`src/rtl/mem_pkg.sv`:
```
// Shared definitions for the byte-serial SRAM memory bridge and related load paths.
package mem_pkg;

   // Bit positions inside the 4-bit mem_size field {LB, LBU, LH, LHU}.
   localparam int MEM_SZ_LB  = 3;
   localparam int MEM_SZ_LBU = 2;
   localparam int MEM_SZ_LH  = 1;
   localparam int MEM_SZ_LHU = 0;
   localparam logic [3:0] MEM_SZ_WORD = 4'b0000;

   typedef enum logic [2:0] {
      S_IDLE,
      S_READ,
      S_SETUP,
      S_STROBE,
      S_DONE,
      S_HOLD
   } mem_bridge_state_t;

   // Number of bytes moved for a given size code; byte sizes outrank halfword sizes.
   function automatic logic [2:0] size_to_bytes(input logic [3:0] size);
      if (size[MEM_SZ_LB] | size[MEM_SZ_LBU]) begin
         return 3'd1;
      end else if (size[MEM_SZ_LH] | size[MEM_SZ_LHU]) begin
         return 3'd2;
      end else begin
         return 3'd4;
      end
   endfunction

endpackage

```
`src/rtl/mem_extend.sv`:
```
// Sign/zero extension of little-endian load data according to the size code.
module mem_extend
   import mem_pkg::*;
(
   input  logic [31:0] raw,
   input  logic [3:0]  mem_size,
   output logic [31:0] mem_out
);

   // Highest set size bit selects the extension; no bits set passes the word through.
   always_comb begin
      mem_out = raw;
      if (mem_size[MEM_SZ_LB]) begin
         mem_out = {{24{raw[7]}}, raw[7:0]};
      end else if (mem_size[MEM_SZ_LBU]) begin
         mem_out = {24'h000000, raw[7:0]};
      end else if (mem_size[MEM_SZ_LH]) begin
         mem_out = {{16{raw[15]}}, raw[15:0]};
      end else if (mem_size[MEM_SZ_LHU]) begin
         mem_out = {16'h0000, raw[15:0]};
      end
   end

endmodule

```
`src/rtl/mem_bridge.sv`:
```
// Turns a 32-bit load/store request into a byte-serial access sequence on an 8-bit async SRAM.
//
// Handshake: a request is accepted only in IDLE, on a clock edge where mem_addr_ready is high
// together with mem_read or mem_write; inputs are sampled on that edge. Completion is a
// one-cycle mem_data_ready pulse (with mem_bus/mem_out valid for reads). The bridge then waits
// in HOLD until mem_addr_ready is seen low, so a strobe left high is never accepted twice.
module mem_bridge
   import mem_pkg::*;
#(
   parameter int ADDR_W      = 19,
   parameter int WAIT_STATES = 0
) (
   input  logic              clk,
   input  logic              reset,
   input  logic [31:0]       addr,
   input  logic [31:0]       wdata,
   input  logic              mem_read,
   input  logic              mem_write,
   input  logic [3:0]        mem_size,
   input  logic              mem_addr_ready,
   output logic              mem_data_ready,
   output logic [31:0]       mem_out,
   output logic              mem_bus,
   output logic [ADDR_W-1:0] sram_addr,
   output logic [7:0]        sram_dq_out,
   output logic              sram_dq_oe,
   input  logic [7:0]        sram_dq_in,
   output logic              sram_ce_n,
   output logic              sram_oe_n,
   output logic              sram_we_n,
   output mem_bridge_state_t dbg_state
);

   localparam logic [2:0] WS = 3'(WAIT_STATES);

   mem_bridge_state_t state, state_nx;
   logic [1:0]        k, k_nx;
   logic [2:0]        wcnt, wcnt_nx;
   logic [ADDR_W-1:0] base, base_nx;
   logic [31:0]       wdata_r, wdata_nx;
   logic [3:0]        size_r;
   logic              is_write;
   logic [31:0]       raw;
   logic [31:0]       ext;
   logic              accept;
   logic              slot_last;
   logic [1:0]        last_k;
   logic              active_nx;
   logic              unused_addr_hi;

   assign unused_addr_hi = ^addr[31:ADDR_W];

   assign accept    = (state == S_IDLE) && mem_addr_ready && (mem_read || mem_write);
   assign slot_last = (wcnt == WS);
   assign last_k    = 2'(size_to_bytes(size_r) - 3'd1);
   assign base_nx   = accept ? addr[ADDR_W-1:0] : base;
   assign wdata_nx  = accept ? wdata : wdata_r;
   assign active_nx = (state_nx == S_READ) || (state_nx == S_SETUP) || (state_nx == S_STROBE);

   // Next-state logic: byte index k and per-slot wait counter advance with the FSM.
   always_comb begin
      state_nx = state;
      k_nx     = k;
      wcnt_nx  = wcnt;
      case (state)
         S_IDLE: begin
            if (accept) begin
               state_nx = mem_write ? S_SETUP : S_READ;
               k_nx     = 2'd0;
               wcnt_nx  = 3'd0;
            end
         end
         S_READ: begin
            if (slot_last) begin
               wcnt_nx = 3'd0;
               if (k == last_k) begin
                  state_nx = S_DONE;
               end else begin
                  k_nx = k + 2'd1;
               end
            end else begin
               wcnt_nx = wcnt + 3'd1;
            end
         end
         S_SETUP: begin
            state_nx = S_STROBE;
            wcnt_nx  = 3'd0;
         end
         S_STROBE: begin
            if (slot_last) begin
               wcnt_nx = 3'd0;
               if (k == last_k) begin
                  state_nx = S_DONE;
               end else begin
                  state_nx = S_SETUP;
                  k_nx     = k + 2'd1;
               end
            end else begin
               wcnt_nx = wcnt + 3'd1;
            end
         end
         S_DONE: state_nx = S_HOLD;
         S_HOLD: begin
            if (!mem_addr_ready) begin
               state_nx = S_IDLE;
            end
         end
         default: state_nx = S_IDLE;
      endcase
   end

   // State, request latches and read-lane capture; lanes clear at accept so unread lanes are 0.
   always_ff @(posedge clk or negedge reset) begin
      if (!reset) begin
         state    <= S_IDLE;
         k        <= 2'd0;
         wcnt     <= 3'd0;
         base     <= '0;
         wdata_r  <= 32'h0;
         size_r   <= MEM_SZ_WORD;
         is_write <= 1'b0;
         raw      <= 32'h0;
      end else begin
         state <= state_nx;
         k     <= k_nx;
         wcnt  <= wcnt_nx;
         if (accept) begin
            base     <= addr[ADDR_W-1:0];
            wdata_r  <= wdata;
            size_r   <= mem_size;
            is_write <= mem_write;
            raw      <= 32'h0;
         end else if ((state == S_READ) && slot_last) begin
            raw[8*k +: 8] <= sram_dq_in;
         end
      end
   end

   // SRAM pins are registered from next-state values so strobes line up with states, glitch-free.
   always_ff @(posedge clk or negedge reset) begin
      if (!reset) begin
         sram_addr   <= '0;
         sram_dq_out <= 8'h00;
         sram_dq_oe  <= 1'b0;
         sram_ce_n   <= 1'b1;
         sram_oe_n   <= 1'b1;
         sram_we_n   <= 1'b1;
      end else begin
         sram_ce_n  <= !active_nx;
         sram_oe_n  <= !(state_nx == S_READ);
         sram_we_n  <= !(state_nx == S_STROBE);
         sram_dq_oe <= (state_nx == S_SETUP) || (state_nx == S_STROBE);
         if (active_nx) begin
            sram_addr   <= base_nx + ADDR_W'(k_nx);
            sram_dq_out <= wdata_nx[8*k_nx +: 8];
         end
      end
   end

   mem_extend u_extend (
      .raw      (raw),
      .mem_size (size_r),
      .mem_out  (ext)
   );

   assign mem_data_ready = (state == S_DONE);
   assign mem_bus        = mem_data_ready && !is_write;
   assign mem_out        = mem_bus ? ext : 32'h0;
   assign dbg_state      = state;

endmodule

```
`config.mk`:
```
export PLATFORM = asap7
export DESIGN_NAME = mem_bridge
export DESIGN_NICKNAME = d
export VERILOG_FILES = /design/src/rtl/mem_pkg.sv /design/src/rtl/mem_extend.sv /design/src/rtl/mem_bridge.sv
export SDC_FILE = /design/constraint.sdc
export NUM_CORES = 1
export LEC_CHECK = 0
export ABC_CLOCK_PERIOD_IN_PS = 362
export BUFFER_PORTS_ARGS = -buffer_cell BUFx4_ASAP7_75t_R
export CAP_MARGIN = 5
export CORE_MARGIN = 1.2
export CORE_UTILIZATION = 45
export CORNER = BC
export DETAILED_ROUTE_END_ITERATION = 8
export GPL_TIMING_DRIVEN = 0
export MAX_ROUTING_LAYER = M5
export PLACE_DENSITY = 0.71
export SETUP_SLACK_MARGIN = 20.0
export SLEW_MARGIN = 10
export SYNTH_ARGS = -nofsm -noshare
export SYNTH_HDL_FRONTEND = slang
export SYNTH_SLANG_ARGS = --single-unit
```
`constraint.sdc`:
```
# times in ps, capacitances in fF
create_clock -name clk -period 362 [get_ports clk]
set_input_delay 36.2 -clock clk [delete_from_list [all_inputs] [get_ports clk]]
set_output_delay 36.2 -clock clk [all_outputs]
set_load 0.5 [all_outputs]
```
; ---- Word level (Yosys, flattened, before mapping)
; Index checks and enable logic that the tools add are counted.
[totals]
output_inout_bits = 68
ff_bits = 127
inputBits = 81
word_cells = 79
[op_classes]
n_reduce_logical = 18
shifts = 3
eq_ne = 10
addsub = 5
muxes = 27
bitwise_logic = 2
[ops]
columns = cell, count
row1 = $mux W32, 8
row2 = $neg A5 Y34, 1
row3 = $shift A8 B34 Y32 const A, 1
row4 = $shiftx A8 B34 Y32, 1
row5 = $bwmux W32, 1
row6 = $shiftx A32 B6 Y8, 1
row7 = $mux W3, 8
row8 = $add A19 B2 Y19, 1
row9 = $mux W19, 1
row10 = $pmux W3 S6, 1
row11 = $eq A3 B2 Y1 const B, 4
row12 = $mux W2, 6
row13 = $pmux W3 S3, 1
row14 = $eq A3 B1 Y1 const B, 2
row15 = $eq A3 B3 Y1 const B, 2
row16 = $logic_not A3 Y1, 2
row17 = $logic_and A1 B1 Y1, 4
row18 = $logic_not A1 Y1, 4
row19 = $logic_or A1 B1 Y1, 4
row20 = $pmux W2 S2, 1
row21 = $add A3 B1 Y3 const B, 1
row22 = $reduce_bool A3 Y1, 1
row23 = $add A2 B1 Y2 const B, 1
row24 = $eq A2 B2 Y1, 1
row25 = 6 further kinds, 7

; ---- Longest topological paths before layout
; Gate-level depths: netlist of the first run.
[depth]
depth_word = 12
ltp_mapped = 17
depth_no_buf = 13

; ---- By module
; Synthesis of the first run repeated with hierarchy kept, for this count alone.
[hier_totals]
hier_cells = 762
hier_area_um2 = 105.020
[by_module_without_submodules]
columns = mod, cells_per_inst, instances, area_each_um2
row1 = mem_bridge, 721, 1, 101.171
row2 = mem_extend, 41, 1, 3.849

; ---- Worst setup path after synthesis of the first run
; OpenSTA, ideal clock, no wires.
[synth_path]
path_kind = register -> register
start = register state[1] (netlist: dbg_state[1])
end = register sram_addr[17]
setup_time_ps = 14.7
arrival_time_ps = 388.6
stages_incl_launch_ff = 17
period_less_slack_ps = 403.2
slack_ps = -41.2
required_ps = 347.3
cell_sequence = DFFASRHQNx1 > AND4x1 > NAND2x1 > BUFx3 > BUFx2 > BUFx2 > BUFx2 > NAND2x1 > OA21x2 > FAx1 > INVx1 > OA21x2 > AND4x1 > BUFx6f > AND3x4 > XOR2x2 > OA21x2
[synth_between]
elab_cells_between_ends = 24
classes_between = add/sub: 1 / eq/ne: 8 / mux: 9 / reduce/logical: 6
[synth_lines]
columns = item, line_no
row1 = from (decl), mem_bridge.sv:36  ; mem_bridge_state_t state, state_nx;
row2 = from (signal assigned), mem_bridge.sv:124  ; state <= state_nx;
row3 = $logic_not A3 Y1, mem_bridge.sv:53  ; assign accept = (state == S_IDLE) && mem_addr_ready && (mem_read || mem_write);
row4 = $logic_and A1 B1 Y1 (2 in series), mem_bridge.sv:53
row5 = $mux W19, n/a
row6 = net base_nx[1], mem_bridge.sv:39  ; logic [ADDR_W-1:0] base, base_nx;
row7 = $add A19 B2 Y19, mem_bridge.sv:154  ; sram_addr <= base_nx + ADDR_W'(k_nx);
row8 = to (signal assigned), mem_bridge.sv:154
row9 = to (decl), mem_bridge.sv:24  ; output logic [ADDR_W-1:0] sram_addr,
; The timed path passes the listed nets, and every way through them passes these cells.
; A chain may end at the register's enable or synchronous reset.

; ---- Worst setup path after layout of the first run
[layout_path]
start = register state[0] (netlist: dbg_state[0])
end = register sram_addr[17]
; The elaborated chain is that of the path after synthesis.

==> results of run 1 <==
==> sequential cells by signal, summed over array words and instances (netlist names), 2 cells and up <==
name	cells
k	2
wcnt	3
sram_addr	19
raw	32
wdata_r	32
base	19
dbg_state	3
sram_dq_out	8
size_r	4
==> metal layers <==
layer  GRT usage  vias up  share of wire
M1             -     2836              -
M2         0.223     4056           0.39
M3         0.184      435           0.49
M4        0.0250       87          0.082
M5        0.0293        0          0.040
M6             -        0              0
M7             -        -              0
==> Yosys cell counts, drive strengths merged <==
library cell and instances:
DFFASRHQN 126, NAND2 95, OA21 81, INV 59, BUF 54, AO21 46
NOR2 45, AND2 43, OA211 41, AND3 15, OR3 10, OR4 10
XNOR2 10, XOR2 8, AND4 7, AO221 4, OR2 4, AOI21 3
OAI21 3, AND5 2, OAI22 2, AO32 1, AO33 1, FA 1
NAND3 1, OA221 1, OR5 1, TIEHI 1
==> cell usage in the layout (no fill, tap or decap), drive strengths merged <==
| cell type | n |
|---|---|
| OA211 | 41 |
| AND3 | 15 |
| OR3 | 10 |
| XOR2 | 8 |
| OR4 | 10 |
| OAI21 | 3 |
| OR2 | 4 |
| XNOR2 | 10 |
| AOI21 | 3 |
| OA21 | 81 |
| AO221 | 4 |
| NAND2 | 95 |
| AND4 | 7 |
| TIEHI | 126 |
| OR5 | 1 |
| AND5 | 2 |
| NOR2 | 45 |
| AND2 | 43 |
| NAND3 | 1 |
| DFFASRHQN | 126 |
| AO32 | 1 |
| FA | 1 |
| OAI22 | 2 |
| AO21 | 46 |
| INV | 70 |
| AO33 | 1 |
| OA221 | 1 |
| BUF | 301 |
==> cells by family after synthesis <==
family          count (synthesis)
fa+ha+maj                       1
flops                         126
other cells                     1
xor+xnor                       18
simple gates                  233
compound gates                183
buf+inv                       113
==> where the power goes <==
part | switching [mW] | internal, mW | total (mW) | leakage (nW)
sequential | 0.139 | 0.880 | 1.02 | 14.7
clock | 0.233 | 0.332 | 0.565 | 4.59
combinational | 0.876 | 1.16 | 2.04 | 57.5
total | 1.25 | 2.37 | 3.62 | 76.9
==> final cells by class <==
class | instances | share of cell area
Buffer | 54 | 0.0417
Timing Repair Buffer | 226 | 0.158
Tap cell | 108 | 0.0233
Clock buffer | 21 | 0.0303
Clock inverter | 11 | 0.00724
Multi-Input combinational cell | 435 | 0.325
Inverter | 59 | 0.0198
Tie cell | 126 | 0.0408
Sequential cell | 126 | 0.354
==> worst max path at each step <==
| stage | start | to | cells after the start |
|---|---|---|---|
| floorplan | dbg_state[1] | sram_addr[17] | 16 |
| global placement | dbg_state[1] | sram_addr[17] | 16 |
| detailed placement | dbg_state[1] | sram_addr[17] | 16 |
| CTS | wcnt[0] | sram_addr[17] | 15 |
| global route | size_r[3] | sram_addr[17] | 14 |
| finish | dbg_state[0] | sram_addr[17] | 16 |
==> through the flow <==
step	TNS (ps)	power, mW	hold slack [ps]	setup slack, ps	cells
after floorplan	-15.2	2.58	10.4	-7.67	800
after global routing	0	3.75	0.412	12.1	1166
after CTS	0	3.59	0.504	22.0	1144
final	0	3.62	-0.147	21.7	1166
after detailed placement	-311	2.93	39.1	-44.1	1043
after global placement	-314	2.92	38.7	-44.8	1043
==> worst reg2reg max path, stage delays in order (launching register included) <==
cell and delay, ps:
DFFASRHQNx1 47, AND4x2 33, NAND2x2 9, BUFx6f 16, BUFx12f 15, BUFx12f 14
BUFx12f 14, NAND2x2 8, OA21x2 20, FAx1 19, INVx1 13, OA21x2 19
AND4x1 23, BUFx6f 16, AND3x4 22, XOR2x2 25, OA21x2 15
==> timing repair <==
item | CTS | global route
pin swaps | 5 | 8
hold buffers | 46 | 12
endpoints found under the hold margin | 45 | 45
resized for setup | 17 | 4
setup endpoints to repair | 15 | 15
setup buffers | 23 | 8
==> impl_metrics.env, run 1 <==
export IMPL_m3_length_um=1090
export IMPL_routabilityCongestion=0.602
export IMPL_rows=54
export IMPL_reg2reg_slack_ps=22
export IMPL_fin_area_sq_um=135
export IMPL_slowest_stage="DFFASRHQNx1"
export IMPL_grt_overflow=0
export IMPL_clkSlewWorstSetupHoldPaths_ps=11
export IMPL_drc_errors=0
export IMPL_wl_um=2250
export IMPL_post_route_period_util=0.940
export IMPL_synth_area_sq_um=98.5
export IMPL_viasPerCell=6.36
export IMPL_rr_startpoint="dbg_state[0]"
export IMPL_cts_buffers=17
export IMPL_drv_cap=0
export IMPL_synth_cells=675
export IMPL_wl_per_cell_um=1.93
export IMPL_grt_pass1_wl_um=3580
export IMPL_layout_nets=1127
export IMPL_skew_ps=4.95
export IMPL_worst_ep_required_time_ps=409
export IMPL_final_layout_size_suffix_gt1_frac=0.480
export IMPL_clock_path_buffers=2
export IMPL_r2r_worst_path_cells=16
export IMPL_vias=7414
export IMPL_cp_top_family="simple AND/OR/NAND/NOR gates"
export IMPL_peakVddDrop_uv=7650
export IMPL_synth_xor_area_frac=0.0300
export IMPL_final_util=0.628
export IMPL_grt_max_degree=127
export IMPL_start_util=0.458
export IMPL_dr_pass1_iters=3
export IMPL_drtIter0Drc=154
export IMPL_slew_violations=0
export IMPL_r2r_end="sram_addr[17]"
export IMPL_io_buffers=135
export IMPL_hp_class="input pin to async pin"
export IMPL_synth_comb_area_leader="simple AND/OR/NAND/NOR gates"
export IMPL_dieArea_sq_um=296
export IMPL_cts_root_buf="BUFx4"
export IMPL_yosys_warnings=1
export IMPL_cts_tree="built"
export IMPL_synth_simple_area_share=0.212
export IMPL_core_region_area_sq_um=215
export IMPL_ant_nets=0
export IMPL_setup_viol=0
export IMPL_worstPathArrival_ps=387
export IMPL_critPathKind="register to register"
export IMPL_fillers=1154
export IMPL_end_kind="register"
export IMPL_period_minus_slack_ps=340
export IMPL_grt_pass1_vias=7016
export IMPL_rsz0062_at_grt="yes"
export IMPL_hold_viol=1
export IMPL_yosysTopAreaCellShare=0.485
export IMPL_path_cells="AND4x2 -> NAND2x2 -> BUFx6f -> BUFx12f -> BUFx12f -> BUFx12f -> NAND2x2 -> OA21x2 -> FAx1 -> INVx1 -> OA21x2 -> AND4x1 -> BUFx6f -> AND3x4 -> XOR2x2 -> OA21x2"
export IMPL_p_leak_nw=76.9
export IMPL_synth_compound_area_frac=0.194
export IMPL_synth_seq_cells=126
export IMPL_ys_types=41
export IMPL_start_kind="register"
export IMPL_multi_input_area_sq_um=43.8
export IMPL_die_w_um=17.2
export IMPL_area_growth_pct=36.9
export IMPL_wl_m4_um=185
export IMPL_synthAdderAreaFrac=0.00207
export IMPL_drt_m2_wl_um=883
export IMPL_seqCellArea_sq_um=47.8
export IMPL_htreeDepth=4
export IMPL_relSlewSlack=0.644
export IMPL_io_pins=149
export IMPL_cts_sinks=126
export IMPL_critical_path_n_buffers_inverters=6
export IMPL_avgSynthCellArea_sq_um=0.146
export IMPL_yosysSeqAreaShare=0.485
export IMPL_hpwl_um=1630
export IMPL_violations="negative hold slack"
export IMPL_yosysTopAreaCell="DFFASRHQNx1"
export IMPL_outcome="complete, but fails checks"
export IMPL_dpl_cell_area_sq_um=121
export IMPL_path_max_fanout=10
export IMPL_crit_path_max_incr_delay_ps=47
export IMPL_worst_slew_pin_slew_ps=114
export IMPL_fmax_mhz=2940
export IMPL_synth_area_leaders="DFFASRHQNx1, NAND2x1, OA21x2"
export IMPL_gr_usage_all_layers=0.122
export IMPL_clkLatencyLatePin_ps=62
export IMPL_diodes=0
export IMPL_die_h_um=17.2
export IMPL_powerDensity_mw_per_mm2=26800
export IMPL_hold_slack_ps=-0.147
Power figures use the tool's default switching activity.
==> run 2, diff against run 1 <==
Settings changed: ABC_CLOCK_PERIOD_IN_PS 362 to 378, PLACE_DENSITY 0.71 to 0.68, SLEW_MARGIN 10 to 20.
Clock period 362 ps to 378 ps, I/O delays scaled along.
==> run 2 against run 1 <==
  * The flow now finishes without violations
  * Utilization fell by 0.74 points
  * Worst hold slack better by 4.3 ps
  * Flip-flop and latch count unchanged
  * Non-clock buffer count shrank 17
  * Final area down 1.2%
  * Routed wire length about the same
  * Combinational power is 6% lower
  * Via count down 0.73%
  * Global-route usage about the same
  * Sequential share of layout area grew 0.42 points
  * Critical path depth unchanged
  * Maximum frequency fell by 2.6%
  * Critical endpoint unchanged
  * Largest cell class unchanged
==> impl_metrics.env, run 2 (synthesis gave the netlist of run 1 again) <==
export IMPL_outcome="finished, final reports clean"
export IMPL_drtIter0Drc=140
export IMPL_crit_path_max_incr_delay_ps=47
export IMPL_io_buffers=135
export IMPL_setup_viol=0
export IMPL_vias=7360
export IMPL_worst_ep_required_time_ps=426
export IMPL_top_layer="M5"
export IMPL_viasPerCell=6.42
export IMPL_post_route_period_util=0.924
export IMPL_cts_sinks=126
export IMPL_drt_m2_wl_um=849
export IMPL_clkSlewWorstSetupHoldPaths_ps=11
export IMPL_area_growth_pct=35.3
export IMPL_powerDensity_mw_per_mm2=25900
export IMPL_layout_nets=1110
export IMPL_core_region_area_sq_um=215
export IMPL_routabilityCongestion=0.612
export IMPL_worstPathArrival_ps=397
export IMPL_hold_slack_ps=4.13
export IMPL_peakVddDrop_uv=6660
export IMPL_path_cells="AND4x2 -> NAND2x2 -> BUFx6f -> BUFx6f -> BUFx6f -> NAND2x1 -> OA21x2 -> AND2x4 -> FAx1 -> INVx1 -> OA21x2 -> AND4x1 -> BUFx6f -> AND3x4 -> XOR2x2 -> OA21x2"
export IMPL_hold_viol=0
export IMPL_hpwl_um=1640
export IMPL_die_w_um=17.2
export IMPL_finalSetupTns_ps=0
export IMPL_wl_um=2250
export IMPL_gr_usage_all_layers=0.122
export IMPL_critPathKind="register to register"
export IMPL_worst_slew_pin_slew_ps=87.0
export IMPL_dr_pass1_iters=3
export IMPL_path_max_fanout=10
export IMPL_cts_buffers=17
export IMPL_drc_errors=0
export IMPL_relSlewSlack=0.728
export IMPL_finalPower_mw=3.45
export IMPL_dp_slack_ps=-32.4
export IMPL_io_pins=149
export IMPL_end_kind="register"
export IMPL_clock_path_buffers=2
export IMPL_period_minus_slack_ps=349
export IMPL_m3_length_um=1140
export IMPL_p_leak_nw=75.6
export IMPL_final_util=0.620
export IMPL_grt_max_degree=127
export IMPL_skew_ps=4.11
export IMPL_crit_top_cell="BUFx6f"
export IMPL_wl_m4_um=191
export IMPL_drv_cap=0
export IMPL_grt_overflow=0
export IMPL_finalWorstSetupSlack_ps=28.7
export IMPL_diodes=0
export IMPL_dieArea_sq_um=296
export IMPL_die_h_um=17.2
export IMPL_slowest_stage="DFFASRHQNx1"
export IMPL_cts_tree="built"
export IMPL_ant_nets=0
export IMPL_biggestRegsByFlops="raw x32, wdata_r x32"
export IMPL_cts_root_buf="BUFx4"
export IMPL_grt_pass1_vias=6790
export IMPL_start_kind="register"
export IMPL_fmax_mhz=2860
export IMPL_slew_violations=0
export IMPL_hp_class="input pin to register"
export IMPL_start_util=0.458
export IMPL_grt_pass1_wl_um=3530
export IMPL_final_common_cell="BUFx4"
export IMPL_wl_per_cell_um=1.96
export IMPL_layout_common_cells="BUFx4, DFFASRHQNx1, TIEHIx1"
export IMPL_clkLatencyLatePin_ps=62
export IMPL_rows=54
export IMPL_htreeDepth=4
export IMPL_final_layout_size_suffix_gt1_frac=0.469
export IMPL_rsz0062_at_grt="no"
==> run 2: cell types whose count changed in the layout (fill, tap and decap cells not counted), moves of 2 or more <==
cell and change:
BUFx3 -12, BUFx2 -4, INVx4 -4, INVx5 -4
BUFx8 +2
==> run 2: through the flow <==
stage	std cells	cell area, sq um
global route	1147	133
finish	1147	133
CTS	1126	131
detailed placement	1043	121
global placement	1043	121
floorplan	800	104
==> run 2: layout make-up <==
cell class	count	area, sq um
Buffer	54	5.58
Multi-Input combinational cell	435	43.5
Fill cell	1231	81.6
Clock inverter	4	0.292
Clock buffer	26	4.81
Sequential cell	126	47.8
Tie cell	126	5.51
Tap cell	108	3.15
Inverter	59	2.67
Timing Repair Buffer	209	20.1
==> run 2: critical path, delay by kind of cell, from the launching register on <==
kind	cells	cell delay, ps
XOR/XNOR	1	25
AO/OA/AOI/OAI	3	54
flip-flops	1	47
AND/OR/NAND/NOR	6	113
adder cells (fa/ha/maj)	1	17
buffers and inverters	5	72
==> run 2: per-layer routing <==
| metal | vias to the layer above | GRT usage |
|---|---|---|
| M2 | 4059 | 0.215 |
| M6 | 0 | - |
| M3 | 415 | 0.191 |
| M4 | 84 | 0.0258 |
| M1 | 2802 | - |
| M5 | 0 | 0.0282 |
| M7 | - | - |
==> run 2: worst paths after layout <==
path	start	endpoint	slack (ps)	cells after the start
max	dbg_state[2]	sram_addr[17]	29	16
min	sram_dq_in[7]	raw[15]	4	2
max reg2reg	dbg_state[2]	sram_addr[17]	29	16
min reg2reg	sram_addr[0]	sram_addr[0]	41	1
max in group asynchronous	reset	sram_ce_n	252	5
min in group asynchronous	reset	raw[29]	9	3
==> run 2: what timing repair did <==
action                                  CTS  global route
resized for setup                         7             8
pin swaps                                 4             6
hold endpoints to repair                 42            44
setup buffers                            10            13
hold buffers                             43             6
endpoints found under the setup margin   15             5
gates cloned                              0             0
==> run 2: power breakdown <==
part           total, mW  internal, mW  switching (mW)
Sequential         0.978         0.843           0.135
Clock              0.552         0.353           0.198
Combinational       1.92          1.09           0.830
==> run 3, diff against run 2 <==
Settings changed: ABC_CLOCK_PERIOD_IN_PS 378 to 310, CORE_UTILIZATION 45 to 51, PLACE_DENSITY 0.68 to 0.78.
Clock period 378 ps to 310 ps, I/O delays scaled along.
==> run 3 against run 2 <==
  * The run now ends with negative setup slack unresolved
  * Setup slack got worse by 60 ps
  * Total power up 26%
  * Die area is 10% lower
  * Critical path depth is the same
  * Maximum frequency grew 2.5%
  * Non-clock buffer count up 53
  * Flip-flop and latch count unchanged
  * Final cell count grew 4.1%
  * Clock skew down 0.74 ps
  * Critical path type unchanged
  * Critical endpoint unchanged
  * Largest cell class unchanged
==> impl_metrics.env, run 3 (synthesis gave the netlist of run 1 again) <==
export IMPL_outcome="complete, but fails checks"
export IMPL_violations="negative setup slack"
export IMPL_biggestRegsByFlops="raw x32, wdata_r x32"
export IMPL_grt_max_degree=127
export IMPL_hold_viol=0
export IMPL_cts_sinks=126
export IMPL_seqCellArea_sq_um=47.8
export IMPL_dieArea_sq_um=266
export IMPL_finalWorstSetupSlack_ps=-30.9
export IMPL_slew_violations=0
export IMPL_holdPathEnd="wdata_r[8]"
export IMPL_io_pins=149
export IMPL_hold_depth=3
export IMPL_clkLatencyLatePin_ps=62
export IMPL_io_buffers=135
export IMPL_routabilityCongestion=0.612
export IMPL_fmax_mhz=2930
export IMPL_rsz0062_at_grt="yes"
export IMPL_grt_overflow=0
export IMPL_viasPerCell=6.49
export IMPL_r2r_end="sram_addr[17]"
export IMPL_worst_slew_pin_slew_ps=110
export IMPL_skew_ps=3.37
export IMPL_end_kind="register"
export IMPL_relSlewSlack=0.658
export IMPL_dr_pass1_iters=4
export IMPL_hpwl_um=1610
export IMPL_grt_pass1_wl_um=3550
export IMPL_start_kind="register"
export IMPL_grt_pass1_vias=7047
export IMPL_period_minus_slack_ps=341
export IMPL_worst_ep_required_time_ps=357
export IMPL_cts_buffers=17
export IMPL_area_growth_pct=41.1
export IMPL_ant_nets=0
export IMPL_hp_class="input pin to register"
export IMPL_drc_errors=0
export IMPL_wl_per_cell_um=1.96
export IMPL_worstPathArrival_ps=388
export IMPL_rr_startpoint="dbg_state[2]"
export IMPL_cts_tree="built"
export IMPL_setup_viol=14
export IMPL_layout_nets=1163
export IMPL_multi_input_area_sq_um=44.3
export IMPL_powerDensity_mw_per_mm2=31300
export IMPL_diodes=0
export IMPL_die_h_um=16.3
export IMPL_reg2reg_slack_ps=-31
export IMPL_core_region_area_sq_um=187
export IMPL_vias=7755
export IMPL_dp_cells=1035
export IMPL_r2r_worst_path_cells=16
export IMPL_final_layout_size_suffix_gt1_frac=0.506
export IMPL_drtIter0Drc=189
export IMPL_critPathKind="register to register"
export IMPL_worstHoldStart="wdata[8]"
export IMPL_path_max_fanout=7
export IMPL_clkSlewWorstSetupHoldPaths_ps=12
export IMPL_peakVddDrop_uv=8580
export IMPL_clock_path_buffers=2
export IMPL_fillers=943
export IMPL_post_route_period_util=1.10
export IMPL_start_util=0.528
export IMPL_layout_common_cells="BUFx4, DFFASRHQNx1, TIEHIx1"
export IMPL_finalPower_mw=4.35
export IMPL_htreeDepth=4
export IMPL_drv_cap=0
export IMPL_rows=50
export IMPL_p_leak_nw=81.3
export IMPL_wl_um=2340
export IMPL_die_w_um=16.3
export IMPL_fin_cells=1194
export IMPL_gr_usage_all_layers=0.137
export IMPL_cts_root_buf="BUFx4"
export IMPL_final_common_cell="BUFx4"
## run 3: cell count changes in the layout (fill, tap and decap cells not counted), moves of 2 or more
| cell | change |
|---|---|
| NAND2x2 | +4 |
| NOR2x1 | -6 |
| NAND2x1 | -4 |
| BUFx6f | +8 |
| NOR2x2 | +6 |
| BUFx3 | +18 |
| BUFx2 | +24 |
| BUFx4f | +8 |
| BUFx4 | -7 |
| INVx4 | +2 |
| INVx3 | +2 |
## run 3: per-layer routing
metal	part of all wire	vias to the layer above	wire length, um	track usage
M7	0	-	0	-
M6	0	0	0	-
M5	0.046	0	107	0.0345
M4	0.11	113	253	0.0334
M3	0.50	513	1170	0.213
M2	0.34	4221	804	0.236
M1	-	2908	-	-
## run 3: how the worst max path moves through the flow
stage	startpoint	end	slack, ps	cells after the start
3_5_place_dp	dbg_state[1]	sram_addr[18]	-92	16
3_3_place_gp	dbg_state[1]	sram_addr[17]	-90	16
6_report	dbg_state[2]	sram_addr[17]	-31	16
5_1_grt	dbg_state[2]	sram_addr[17]	-37	16
4_1_cts	dbg_state[2]	sram_addr[17]	-27	16
2_1_floorplan	dbg_state[1]	sram_addr[17]	-59	16
## run 3: final cells by class
class / instances / area share
Sequential cell: 126 / 0.344
Multi-Input combinational cell: 435 / 0.318
Timing Repair Buffer: 262 / 0.177
Buffer: 54 / 0.0437
Tie cell: 126 / 0.0397
Clock buffer: 24 / 0.0324
Tap cell: 100 / 0.0210
Inverter: 59 / 0.0194
Clock inverter: 8 / 0.00462
## run 3: metrics by stage
step | TNS [ps] | area [sq um] | setup WS [ps] | utilization | hold WS, ps
6_report | -221 | 139 | -30.9 | 0.745 | 2.26
5_1_grt | -309 | 139 | -36.9 | 0.745 | 0.208
4_1_cts | -161 | 135 | -27.4 | 0.722 | 0.0384
3_5_place_dp | -1007 | 121 | -92.4 | 0.648 | 38.7
3_3_place_gp | -977 | 121 | -90.2 | 0.648 | 38.6
2_1_floorplan | -545 | 104 | -59.1 | - | 5.21
## run 3: critical path: stages, from the launching register on
cell         delay [ps]
DFFASRHQNx1          48
AND4x2               33
NAND2x2               8
BUFx6f               15
BUFx12f              14
BUFx12f              12
BUFx12f              12
NAND2x2               6
OA21x2               20
FAx1                 18
INVx1                13
OA21x2               19
AND4x1               23
BUFx6f               16
AND3x4               21
XOR2x2               25
OA21x2               15
## run 3: what timing repair did
item / CTS / global route
resized for setup: 28 / 37
hold buffers: 72 / 9
hold endpoints to repair: 79 / 24
pin swaps: 8 / 16
endpoints found under the setup margin: 45 / 43
cloned: 0 / 2
setup buffers: 25 / 17
## run 3: power breakdown
part | internal (mW) | switching [mW]
registers | 1.03 | 0.170
logic | 1.42 | 1.06
clock network | 0.412 | 0.259
total | 2.86 | 1.49
